File: config.mk
export PLATFORM = ihp-sg13g2
export DESIGN_NAME = uart3_rx_fifo
export DESIGN_NICKNAME = d
export VERILOG_FILES = /design/src/rtl/uart3_rx_fifo.sv
export SDC_FILE = /design/constraint.sdc
export NUM_CORES = 1
export LEC_CHECK = 0
export BUFFER_PORTS_ARGS = -buffer_cell sg13g2_buf_2
export CORE_MARGIN = 20
export CORE_UTILIZATION = 55
export CTS_BUF_LIST = sg13g2_buf_8
export DETAILED_ROUTE_END_ITERATION = 7
export PLACE_DENSITY = 0.79
export SYNTH_ARGS = -nofsm -noshare
export SYNTH_HDL_FRONTEND = slang
export SYNTH_SLANG_ARGS = --single-unit
File: constraint.sdc
create_clock -name clk -period 1.5 [get_ports clk]
set_input_delay 0.15 -clock clk [delete_from_list [all_inputs] [get_ports clk]]
set_output_delay 0.15 -clock clk [all_outputs]
set_load 0.1 [all_outputs]
File: src/rtl/uart3_rx_fifo.sv
// rtl/uart3_rx_fifo.sv - oversampling UART receiver with show-ahead RX FIFO
// Optional parity stage enabled by defining UART3_RX_PARITY_EN.
module uart3_rx_fifo #(
    parameter int DATA_BITS  = 8,
    parameter int BAUD       = 9600,
    parameter int CLK_FREQ   = 40000000,
    parameter int OVERSAMPLE = 16,
    parameter int FIFO_DEPTH = 4,
    parameter int PARITY_ODD = 0
) (
    input  logic                          clk,
    input  logic                          reset,
    input  logic                          rx_enable,
    input  logic                          rx_in,
    input  logic                          uld_rx_data,
    output logic [DATA_BITS-1:0]          rx_data,
    output logic                          byte_rdy,
    output logic [$clog2(FIFO_DEPTH):0]   fifo_count,
    output logic                          frame_err,
    output logic                          parity_err,
    output logic                          overrun_err
);
    localparam int DIV = (CLK_FREQ + (BAUD * OVERSAMPLE) / 2) / (BAUD * OVERSAMPLE);
    localparam int DW  = (DIV > 1) ? $clog2(DIV) : 1;
    localparam int TW  = $clog2(OVERSAMPLE);
    localparam int BW  = $clog2(DATA_BITS + 1);
    localparam int PW  = $clog2(FIFO_DEPTH);
    localparam int CW  = PW + 1;

    typedef enum logic [2:0] {S_IDLE, S_START, S_DATA, S_PARITY, S_STOP} state_t;

    state_t               state, state_next;
    logic                 rx_meta, rx_sync, rx_prev;
    logic [DW-1:0]        div_cnt;
    logic [TW-1:0]        tick_cnt;
    logic [BW-1:0]        bit_cnt;
    logic [DATA_BITS-1:0] shreg;
    logic [DATA_BITS-1:0] mem [FIFO_DEPTH];
    logic [PW-1:0]        wr_ptr, rd_ptr;
    logic [CW-1:0]        count;
    logic                 fall, tick, half_pt, bit_end;
    logic                 push, frame_c, pop_ok, push_ok, full;
`ifdef UART3_RX_PARITY_EN
    logic                 par_bad, parity_c;
`endif

    assign fall    = rx_prev & ~rx_sync;
    assign tick    = (div_cnt == DW'(DIV - 1));
    assign half_pt = tick && (tick_cnt == TW'(OVERSAMPLE / 2 - 1));
    assign bit_end = tick && (tick_cnt == TW'(OVERSAMPLE - 1));

    always_comb begin
        state_next = state;
        push       = 1'b0;
        frame_c    = 1'b0;
`ifdef UART3_RX_PARITY_EN
        parity_c   = 1'b0;
`endif
        if (!rx_enable) begin
            state_next = S_IDLE;
        end else begin
            case (state)
                S_IDLE:  if (fall) state_next = S_START;
                S_START: if (half_pt) state_next = rx_sync ? S_IDLE : S_DATA;
                S_DATA: begin
                    if (bit_end && bit_cnt == BW'(DATA_BITS - 1)) begin
`ifdef UART3_RX_PARITY_EN
                        state_next = S_PARITY;
`else
                        state_next = S_STOP;
`endif
                    end
                end
                S_PARITY: if (bit_end) state_next = S_STOP;
                S_STOP: begin
                    if (bit_end) begin
                        state_next = S_IDLE;
                        if (!rx_sync) frame_c = 1'b1;
`ifdef UART3_RX_PARITY_EN
                        else if (par_bad) parity_c = 1'b1;
`endif
                        else push = 1'b1;
                    end
                end
                default: state_next = S_IDLE;
            endcase
        end
    end

    always_ff @(posedge clk or posedge reset) begin
        if (reset) begin
            state       <= S_IDLE;
            rx_meta     <= 1'b1;
            rx_sync     <= 1'b1;
            rx_prev     <= 1'b1;
            div_cnt     <= '0;
            tick_cnt    <= '0;
            bit_cnt     <= '0;
            shreg       <= '0;
            frame_err   <= 1'b0;
            overrun_err <= 1'b0;
        end else begin
            state   <= state_next;
            rx_meta <= rx_in;
            rx_sync <= rx_meta;
            rx_prev <= rx_sync;
            // Divider restarts on the start edge so sample points sit mid-bit
            if ((state == S_IDLE && fall) || tick) div_cnt <= '0;
            else                                   div_cnt <= div_cnt + DW'(1);
            if (state_next != state || bit_end) tick_cnt <= '0;
            else if (tick)                      tick_cnt <= tick_cnt + TW'(1);
            if (state != S_DATA) bit_cnt <= '0;
            else if (bit_end)    bit_cnt <= bit_cnt + BW'(1);
            if (state == S_DATA && bit_end) shreg <= {rx_sync, shreg[DATA_BITS-1:1]};
            frame_err   <= frame_c;
            overrun_err <= push && !push_ok;
        end
    end

`ifdef UART3_RX_PARITY_EN
    always_ff @(posedge clk or posedge reset) begin
        if (reset) begin
            par_bad    <= 1'b0;
            parity_err <= 1'b0;
        end else begin
            if (state == S_PARITY && bit_end)
                par_bad <= rx_sync != ((^shreg) ^ PARITY_ODD[0]);
            parity_err <= parity_c;
        end
    end
`else
    // PARITY_ODD has no effect without the parity stage
    assign parity_err = 1'b0 & PARITY_ODD[0];
`endif

    assign full       = (count == CW'(FIFO_DEPTH));
    assign pop_ok     = uld_rx_data && (count != '0);
    assign push_ok    = push && (!full || pop_ok);
    assign byte_rdy   = (count != '0);
    assign fifo_count = count;

    always_ff @(posedge clk) begin
        if (push_ok) mem[wr_ptr] <= shreg;
    end

    // rx_data is a register so it keeps its last value once the FIFO drains
    always_ff @(posedge clk or posedge reset) begin
        if (reset) begin
            wr_ptr  <= '0;
            rd_ptr  <= '0;
            count   <= '0;
            rx_data <= '0;
        end else begin
            if (push_ok) wr_ptr <= wr_ptr + PW'(1);
            if (pop_ok)  rd_ptr <= rd_ptr + PW'(1);
            count <= count + CW'(push_ok) - CW'(pop_ok);
            if (pop_ok && count == CW'(1) && push_ok) rx_data <= shreg;
            else if (pop_ok && count > CW'(1))        rx_data <= mem[rd_ptr + PW'(1)];
            else if (!pop_ok && count == '0 && push_ok) rx_data <= shreg;
        end
    end
endmodule

### Word level (Yosys, flattened, before mapping)

Memories as Yosys holds them, arrays and structs flattened.
Cells that the tools add are included.

* RAM bits: 32
* flip-flop bits (word level): 48
* logic and storage cells: 88
* output and inout bits: 15
* memories: 1

* order comparisons: 1
* reductions and logical operators: 25
* muxes and demuxes: 26
* bitwise operators: 2
* add/subtract/negate cells: 7
* equality and inequality tests: 12

Memory list
* mem: words 4, bits a word 8, rd ports 1, clocked after memory_dff 0, write ports 1, line 38 `logic [DATA_BITS-1:0] mem [FIFO_DEPTH];`

Operator list (count)
* 8-bit 2-to-1 mux: 3
* 3-bit 2-to-1 mux: 6
* 4-bit 2-to-1 mux: 4
* 3-bit case mux with 5 select lines: 1
* 1-bit logical AND: 13
* 1-bit 2-to-1 mux: 10
* 9-bit by 1-bit adder with 9-bit output, second input constant: 1
* 9-bit equality test, second input constant: 1
* 9-bit 2-to-1 mux: 1
* 4-bit by 1-bit adder with 4-bit output, second input constant: 2
* 4-bit by 3-bit equality test with 1-bit output, second input constant: 2
* 3-bit by 1-bit equality test with 1-bit output, second input constant: 2
* 3-bit by 2-bit equality test with 1-bit output, second input constant: 2
* 3-bit equality test, second input constant: 2
* 3-bit logical NOT: 2
* 3-bit nonzero test: 2
* 2-bit by 1-bit adder with 2-bit output, second input constant: 2
* 4-bit equality test, second input constant: 1
* 2-bit nonzero test: 2
* 3-bit by 1-bit adder with 3-bit output: 1
* 3-bit by 1-bit greater-than comparator with 1-bit output, second input constant: 1
* 1-bit logical NOT: 3
* 1-bit logical OR: 3
* 3-bit by 2-bit != test with 1-bit output, second input constant: 1
* other kinds (5): 5

### Depth between registers and ports, before layout

Gate-level depths: netlist (run 1).

* depth after elaboration: 10
* mapped depth: 7
* gate-level depth less buffers: 5

### Worst setup path after synthesis (run 1)

OpenSTA, ideal clock, no wires.

* path kind: register -> register
* start point: register count[1] (netlist: fifo_count[1])
* end point: register rx_data[0]
* data required time: 1374 ps
* stages on the path, launching flop included: 6
* data arrival time: 1489 ps
* slack: -115 ps
* buffers on the path: 1
* library setup time: 126 ps
* cells stage by stage: dfrbpq_1 nor3_1 inv_1 a22oi_1 buf_2 mux2_1

* cells in the longest elaborated chain, start to end: 6

Ends and longest elaborated chain
* from (decl): line 40 `logic [CW-1:0] count;`
* from (signal assigned): line 156 `count <= count + CW'(push_ok) - CW'(pop_ok);`
* 3-bit nonzero test *
* via byte_rdy: line 17 `output logic byte_rdy,`
* 1-bit logical AND *: line 137 `assign pop_ok = uld_rx_data && (count != '0);`
* 1-bit logical OR or 1-bit logical NOT (tied branches): line 138, 159
* 1-bit logical AND, on equally long branches: line 138, 159
* 1-bit logical AND, on equally long branches: line 157, 159
* 3-bit nonzero test (no line) or 8-bit 2-to-1 mux (tied branches)
* to (signal assigned): line 157 `if (pop_ok && count == CW'(1) && push_ok) rx_data <= shreg;`
* to (signal assigned): line 158 `else if (pop_ok && count > CW'(1)) rx_data <= mem[rd_ptr + PW'(1)];`
* to (signal assigned): line 159 `else if (!pop_ok && count == '0 && push_ok) rx_data <= shreg;`
* to (decl): line 16 `output logic [DATA_BITS-1:0] rx_data,`

Mark *: on every way through the listed nets, which the timed path passes. The rest lies on a longest branch.
A chain may end at the register's enable or synchronous reset.

### Final worst setup path (run 1)

* start point: register div_cnt[5]
* end point: memory mem[0][7]

* cells in the longest elaborated chain, start to end: 8

Ends and longest elaborated chain
* from (decl): line 34 `logic [DW-1:0] div_cnt;`
* from (signal assigned): line 109 `else div_cnt <= div_cnt + DW'(1);`
* 9-bit equality test: line 48 `assign tick = (div_cnt == DW'(DIV - 1));`
* 1-bit logical AND: line 50 `assign bit_end = tick && (tick_cnt == TW'(OVERSAMPLE - 1));`
* 1-bit 2-to-1 mux: line 76 `if (bit_end) begin`
* 1-bit 2-to-1 mux: line 62 `case (state)`
* 1-bit 2-to-1 mux: line 59 `if (!rx_enable) begin`
* 1-bit logical AND: line 138 `assign push_ok = push && (!full || pop_ok);`
* 1-bit 2-to-1 mux: line 143 `if (push_ok) mem[wr_ptr] <= shreg;`
* 1-bit 2-to-1 mux (not written as such): line 143
* to (decl): line 38

No other way between the ends.

==> flow_metrics.env, run 1 <==
export IMPL_seq_area_frac_synth_pct=58.00
export IMPL_fin_nets=403
export IMPL_period_minus_slack_ps=1420
export IMPL_worstSetupPathType="reg -> reg"
export IMPL_layout_area_seq_um2=3928
export IMPL_yosysWarningCount=1
export IMPL_timing_critical_path_cells="nor4_2, nand4_1, buf_4, or4_1, nor3_2, buf_8, mux2_1"
export IMPL_worst_r2r_path_depth=7
export IMPL_crit_path_end_kind="flip-flop"
export IMPL_grt_usage_pct=6.668
export IMPL_detail_route_antenna_nets=0
export IMPL_grt_max_degree=17
export IMPL_drt_drc_violations_left=0
export IMPL_ctsHoldBuffers=0
export IMPL_wl_metal2_um=5561
export IMPL_timing_final_crit_share_pct=94.67
export IMPL_well_tap_count=0
export IMPL_routed_via_count=2530
export IMPL_critPathArrivalTime_ps=1530
export IMPL_placement_io_buffers=18
export IMPL_synth_cell_area_um2=6757
export IMPL_most_common_layout_cells="sg13g2_dfrbpq_1, sg13g2_mux2_1, sg13g2_tiehi"
export IMPL_vias_per_cell=6.156
export IMPL_numCtsBuffers=17
export IMPL_holdPathStages=2
export IMPL_fanout_violations=1
export IMPL_layout_commonest_cell="sg13g2_dfrbpq_1"
export IMPL_run_status="finished with violations"
export IMPL_final_hold_viol_count=0
export IMPL_drt_iter0_markers=118
export IMPL_ratio_of_total_power_to_cell_area_nw_per_um2=625.8
export IMPL_metal2_usage_pct=15.79
export IMPL_final_setup_viol_count=0
export IMPL_synth_cell_type_count=32
export IMPL_placed_cell_area_um2=7337
export IMPL_routed_wl_metal3_um=4682
export IMPL_standard_cell_core_area_um2=11680
export IMPL_worst_path_largest_cell_delay_ps=220
export IMPL_metal3_grt_util_pct=11.29
export IMPL_numClockSinks=80
export IMPL_globalRoute_totalOverflow=0
export IMPL_wl_per_cell_um=25.67
export IMPL_max_cap_viol_count=0
export IMPL_avg_cell_area_syn_um2=22.60
export IMPL_vdd_drop_max_mv=4.919
export IMPL_row_count=28
export IMPL_grt_util_metal4_pct=0.08222
export IMPL_hpwl_reported_at_the_end_of_detailed_placement_um=7307
export IMPL_area_delta_synth_final_pct=17.94
export IMPL_final_cell_area_um2=7969
export IMPL_fp_dieW_um=150.8
export IMPL_metal4RoutedLength_um=276
export IMPL_clkSlewWorstSetupHoldPaths_ps=30
export IMPL_skew_ps=5.660
export IMPL_initial_antenna_violation_count=0
export IMPL_floorplan_initialDensity_pct=57.83
export IMPL_antenna_cell_count=0
export IMPL_multiInputGateArea_um2=2687
export IMPL_clk_latency_ps=230
export IMPL_routed_wl_um=10550
export IMPL_floorplan_die_height_um=150.8
export IMPL_clockBufferDepth=2
export IMPL_timing_final_max_slew_violations=0
export IMPL_busiest_grt_layer="Metal2"
export IMPL_crit_buf_inv=2
export IMPL_total_power_mw=4.987
export IMPL_cts_root_buf="sg13g2_buf_8"
export IMPL_timing_worst_slew_pin_value_ps=333.8
export IMPL_violations="fanout limit"
export IMPL_maxClockFrequency_mhz=704.2
export IMPL_finalWeightedCongestion=0.4980
export IMPL_leakage_nw=284.8
export IMPL_crit_slowest_cell="sg13g2_or4_1"
export IMPL_critical_path_cell_count=7
export IMPL_post_synth_inst_count=299
export IMPL_setup_worst_path_start_class="flip-flop"
export IMPL_hp_class="in -> reg"
export IMPL_number_of_global_route_vias_before_repair=2632
export IMPL_worst_slew_margin_rel_pct=86.69
export IMPL_timing_critical_path_fanout_max=8
export IMPL_layout_drive_gt1_share_pct=15.33
export IMPL_first_pass_iters=4
export IMPL_first_pass_grt_wire_length_um=16760
export IMPL_filler_cell_count=505
export IMPL_cp_required_ps=1610
export IMPL_htree_levels=4
export IMPL_finalCoreUtilization_pct=68.20
export IMPL_ys_ff_latch=80
export IMPL_pin_count=20
export IMPL_tritoncts="done"
export IMPL_fp_dieArea_um2=22750
export IMPL_cpLargestDelayFamily="simple AND/OR/NAND/NOR gates"
export IMPL_worst_hold_slack_ps=23.15
[worst reg2reg max path, delay by kind of cell (launching register included)]
family | cells | stage delay (ps)
multiplexers | 1 | 160
AND/OR/NAND/NOR | 4 | 700
buffers and inverters | 2 | 240
flip-flops | 1 | 190
[sequential cells by signal (all words and copies together), names as in the netlist, 2 cells and up]
register,count
mem,32
fifo_count,3
wr_ptr,2
div_cnt,9
state,3
tick_cnt,4
rd_ptr,2
rx_data,8
shreg,8
bit_cnt,4
[path summary, 6_finish.rpt]
path	start	to	slack, ps
min	rx_in	rx_meta	20
max	div_cnt[5]	mem[0][7]	80
max reg2reg	div_cnt[5]	mem[0][7]	80
max in group asynchronous	reset	wr_ptr[1]	830
min in group asynchronous	reset	shreg[0]	300
min reg2reg	rx_meta	rx_sync	190
[area by class of cell]
type	count	share of cell area [%]
flip-flops and latches	80	49.29
multi-input cells	194	33.72
repair buffers	60	7.081
clock buffers	17	5.032
tie cells	33	3.005
clock inverters	15	1.025
inverters	12	0.8424
[where the power goes]
part	internal, mW	switching (mW)
Combinational	0.312	0.161
Sequential	2.99	0.0796
Clock	0.855	0.594
Total	4.15	0.834
[through the flow]
| stage | setup TNS (ps) | cells | worst slack [ps] |
|---|---|---|---|
| 6_report | 0 | 411 | 79.90 |
| 5_1_grt | -127.9 | 411 | -19.38 |
| 4_1_cts | 0 | 400 | 9.524 |
| 3_5_place_dp | -161.3 | 368 | -26.76 |
| 3_3_place_gp | 0 | 368 | 3.342 |
| 2_1_floorplan | -838.1 | 330 | -62.53 |
[repair_timing]
item / 4_1_cts / 5_1_grt
setup endpoints to repair: 14 / 55
resized for setup: 1 / 10
setup buffers: 0 / 11
pin swaps: 0 / 8
[cells in the mapped netlist (all sizes together)]
cell type / count / area [µm²]
dfrbpq: 80 / 3919
mux2: 56 / 1016
nor2: 27 / 196.0
xor2: 13 / 188.7
inv: 12 / 65.32
nand3: 12 / 108.9
buf: 11 / 96.16
nand2: 10 / 72.58
nor3: 10 / 112.5
a21oi: 9 / 81.65
mux4: 8 / 304.8
nand4: 8 / 87.09
nor4: 6 / 76.20
xnor2: 6 / 87.09
and4: 5 / 72.58
nand2b: 4 / 36.29
nor2b: 4 / 36.29
o21ai: 4 / 36.29
or4: 3 / 43.55
a22oi: 2 / 21.70
or3: 2 / 25.40
a221oi: 1 / 14.52
and2: 1 / 9.072
and3: 1 / 12.70
nand3b: 1 / 12.70
or2: 1 / 9.072
tiehi: 1 / 7.258
tielo: 1 / 7.258
[logic make-up (layout without fill, tap and decap cells)]
family / Yosys count / after routing / share of synthesized area, %
xor gates and xnor gates: 19 / 19 / 4.082
buffers and inverters: 23 / 104 / 2.390
muxes: 64 / 64 / 19.55
and+or+nand+nor: 95 / 95 / 13.48
DFF: 80 / 80 / 58.00
AOI/OAI and AO/OA: 16 / 16 / 2.281
other: 2 / 33 / 0.2148
[per-layer routing]
layer	up-vias	share of wire [%]
Metal1	1320	-
Metal2	1148	53
Metal3	59	44
Metal4	3	2.6
Metal5	-	0.28
No activity file was read; power rests on OpenSTA's default activity.
==> run 2, diff against run 1 <==
CORE_MARGIN = default   (was 20)
CORE_UTILIZATION = 30   (was 55)
CTS_CLUSTER_DIAMETER = 150   (was default)
PLACE_DENSITY = default   (was 0.79)
==> run 2 against run 1 <==
- the flow still finishes with violations (fanout limit)
- final cell count is 3.4% lower
- flip-flop and latch count did not move
- global-route usage decreased by 2.2 points
- power down 0.72%
- non-clock buffer count decreased by 13
- sequential power barely moved
- critical path depth fell by 1
- fmax increased by 1.4%
- routed wire length increased by 1.7%
- cell area is 1.7% lower
- setup slack gained 19 ps
- die area increased by 51%
- largest cell class unchanged
==> flow_metrics.env, run 2 (same netlist as run 1, synthesis figures left out) <==
export IMPL_cpLargestDelayFamily="simple AND/OR/NAND/NOR gates"
export IMPL_worst_r2r_path_depth=6
export IMPL_skew_ps=4.428
export IMPL_final_setup_worst_slack_ps=99.36
export IMPL_worstSetupPathType="reg -> reg"
export IMPL_grt_usage_pct=4.496
export IMPL_row_count=39
export IMPL_largest_reg_flops=32
export IMPL_critPathArrivalTime_ps=1510
export IMPL_htree_levels=4
export IMPL_clockBufferDepth=2
export IMPL_routed_wl_metal3_um=4582
export IMPL_numCtsBuffers=17
export IMPL_worst_slew_margin_rel_pct=72.37
export IMPL_metal4RoutedLength_um=61
export IMPL_finalCoreUtilization_pct=35.49
export IMPL_vdd_drop_max_mv=5.016
export IMPL_final_setup_viol_count=0
export IMPL_clkSlewWorstSetupHoldPaths_ps=30
export IMPL_crit_slowest_cell="sg13g2_or4_1"
export IMPL_timing_reg2reg_setup_slack_ps=100
export IMPL_timing_critical_path_cells="nor4_2, nand4_1, or4_1, nor3_2, buf_8, mux2_1"
export IMPL_timing_worst_slew_pin_value_ps=692.9
export IMPL_hp_start="rx_in"
export IMPL_timing_critical_path_fanout_max=8
export IMPL_hp_class="in -> reg"
export IMPL_pin_count=20
export IMPL_final_setup_tns_ps=0
export IMPL_numClockSinks=80
export IMPL_violations="fanout limit"
export IMPL_detail_route_antenna_nets=0
export IMPL_crit_path_end_kind="flip-flop"
export IMPL_leakage_nw=928.2
export IMPL_ctsHoldBuffers=0
export IMPL_worst_hold_slack_ps=21.75
export IMPL_globalRoute_totalOverflow=0
export IMPL_routed_wl_um=10730
export IMPL_first_pass_grt_wire_length_um=17090
export IMPL_tritoncts="done"
export IMPL_wl_per_cell_um=27.03
export IMPL_vias_per_cell=6.126
export IMPL_first_pass_iters=4
export IMPL_holdPathEnd="rx_meta"
export IMPL_finalWeightedCongestion=0.4462
export IMPL_critical_path_cell_count=6
export IMPL_area_delta_synth_final_pct=15.98
export IMPL_crit_buf_inv=1
export IMPL_maxClockFrequency_mhz=714.0
export IMPL_cts_root_buf="sg13g2_buf_8"
export IMPL_cp_required_ps=1610
export IMPL_max_cap_viol_count=0
export IMPL_grt_max_degree=17
export IMPL_register_with_the_most_flip_flops="mem"
export IMPL_cts_resized_gates=0
export IMPL_initial_antenna_violation_count=0
export IMPL_worst_path_largest_cell_delay_ps=270
export IMPL_layout_drive_gt1_share_pct=13.60
export IMPL_antenna_cell_count=0
export IMPL_setup_worst_path_start_class="flip-flop"
export IMPL_place_worst_setup_slack_ps=28.12
export IMPL_routed_via_count=2432
export IMPL_fp_dieW_um=185.1
export IMPL_final_hold_viol_count=0
export IMPL_layout_commonest_cell="sg13g2_dfrbpq_1"
export IMPL_placement_io_buffers=18
export IMPL_most_common_layout_cells="sg13g2_dfrbpq_1, sg13g2_mux2_1, sg13g2_tiehi"
export IMPL_floorplan_die_height_um=185.1
export IMPL_holdPathStages=2
export IMPL_timing_rr_end="mem[0][7]"
export IMPL_clk_latency_ps=230
export IMPL_post_cts_setup_buffer_count=0
export IMPL_fin_nets=390
export IMPL_timing_final_max_slew_violations=0
export IMPL_timing_final_crit_share_pct=93.38
export IMPL_run_status="finished with violations"
export IMPL_standard_cell_core_area_um2=22080
export IMPL_well_tap_count=0
export IMPL_number_of_global_route_vias_before_repair=2608
export IMPL_hpwl_reported_at_the_end_of_detailed_placement_um=7532
export IMPL_wl_metal2_um=6085
export IMPL_drt_iter0_markers=105
export IMPL_regToRegStartpoint="div_cnt[7]"
export IMPL_drt_drc_violations_left=0
export IMPL_grt_setup_unrepaired="true"
export IMPL_period_minus_slack_ps=1401
export IMPL_fp_dieArea_um2=34250
export IMPL_reg_top3="mem (32), div_cnt (9)"
export IMPL_fanout_violations=1
export IMPL_floorplan_initialDensity_pct=30.60
export IMPL_ratio_of_total_power_to_cell_area_nw_per_um2=631.8
==> run 2: cell count changes in the layout (fill, tap and decap cells not counted), sizes merged <==
cell  change
buf      -13
inv       -1
==> run 2: per-stage QoR <==
stage / std cells / total power [mW] / instance area, µm²
5_1_grt: 397 / 5.096 / 7836
2_1_floorplan: 330 / 3.432 / 6991
4_1_cts: 397 / 4.975 / 7815
6_report: 397 / 4.951 / 7836
3_5_place_dp: 366 / 3.530 / 7337
3_3_place_gp: 366 / 3.528 / 7337
==> run 2: cell type report <==
| class | instances | area, µm² |
|---|---|---|
| fillers | 1386 | 14240 |
| flip-flops and latches | 80 | 3926 |
| multi-input cells | 194 | 2683 |
| repair buffers | 47 | 442.7 |
| clock buffers | 17 | 401.0 |
| tie cells | 33 | 239.5 |
| clock inverters | 14 | 76.20 |
| inverters | 12 | 67.13 |
==> run 2: metal layers <==
metal	GRT usage (%)	vias up	part of all wire [%]
Metal2	11.56	1119	57
Metal1	-	1293	-
Metal5	0	-	0
Metal3	6.903	20	43
Metal4	0	0	0.57
==> run 2: where the power goes <==
group	internal (mW)	switching, mW
combinational	0.294	0.149
clock	0.853	0.593
sequential	2.98	0.0777
==> run 2: worst max path at each step <==
stage | startpoint | end | slack [ps]
floorplan | div_cnt[7] | mem[0][7] | -60
detailed placement | div_cnt[7] | mem[1][1] | 30
global route | div_cnt[7] | mem[1][3] | -4
global placement | div_cnt[5] | mem[1][2] | 100
CTS | div_cnt[7] | mem[1][3] | 10
finish | div_cnt[7] | mem[0][7] | 100
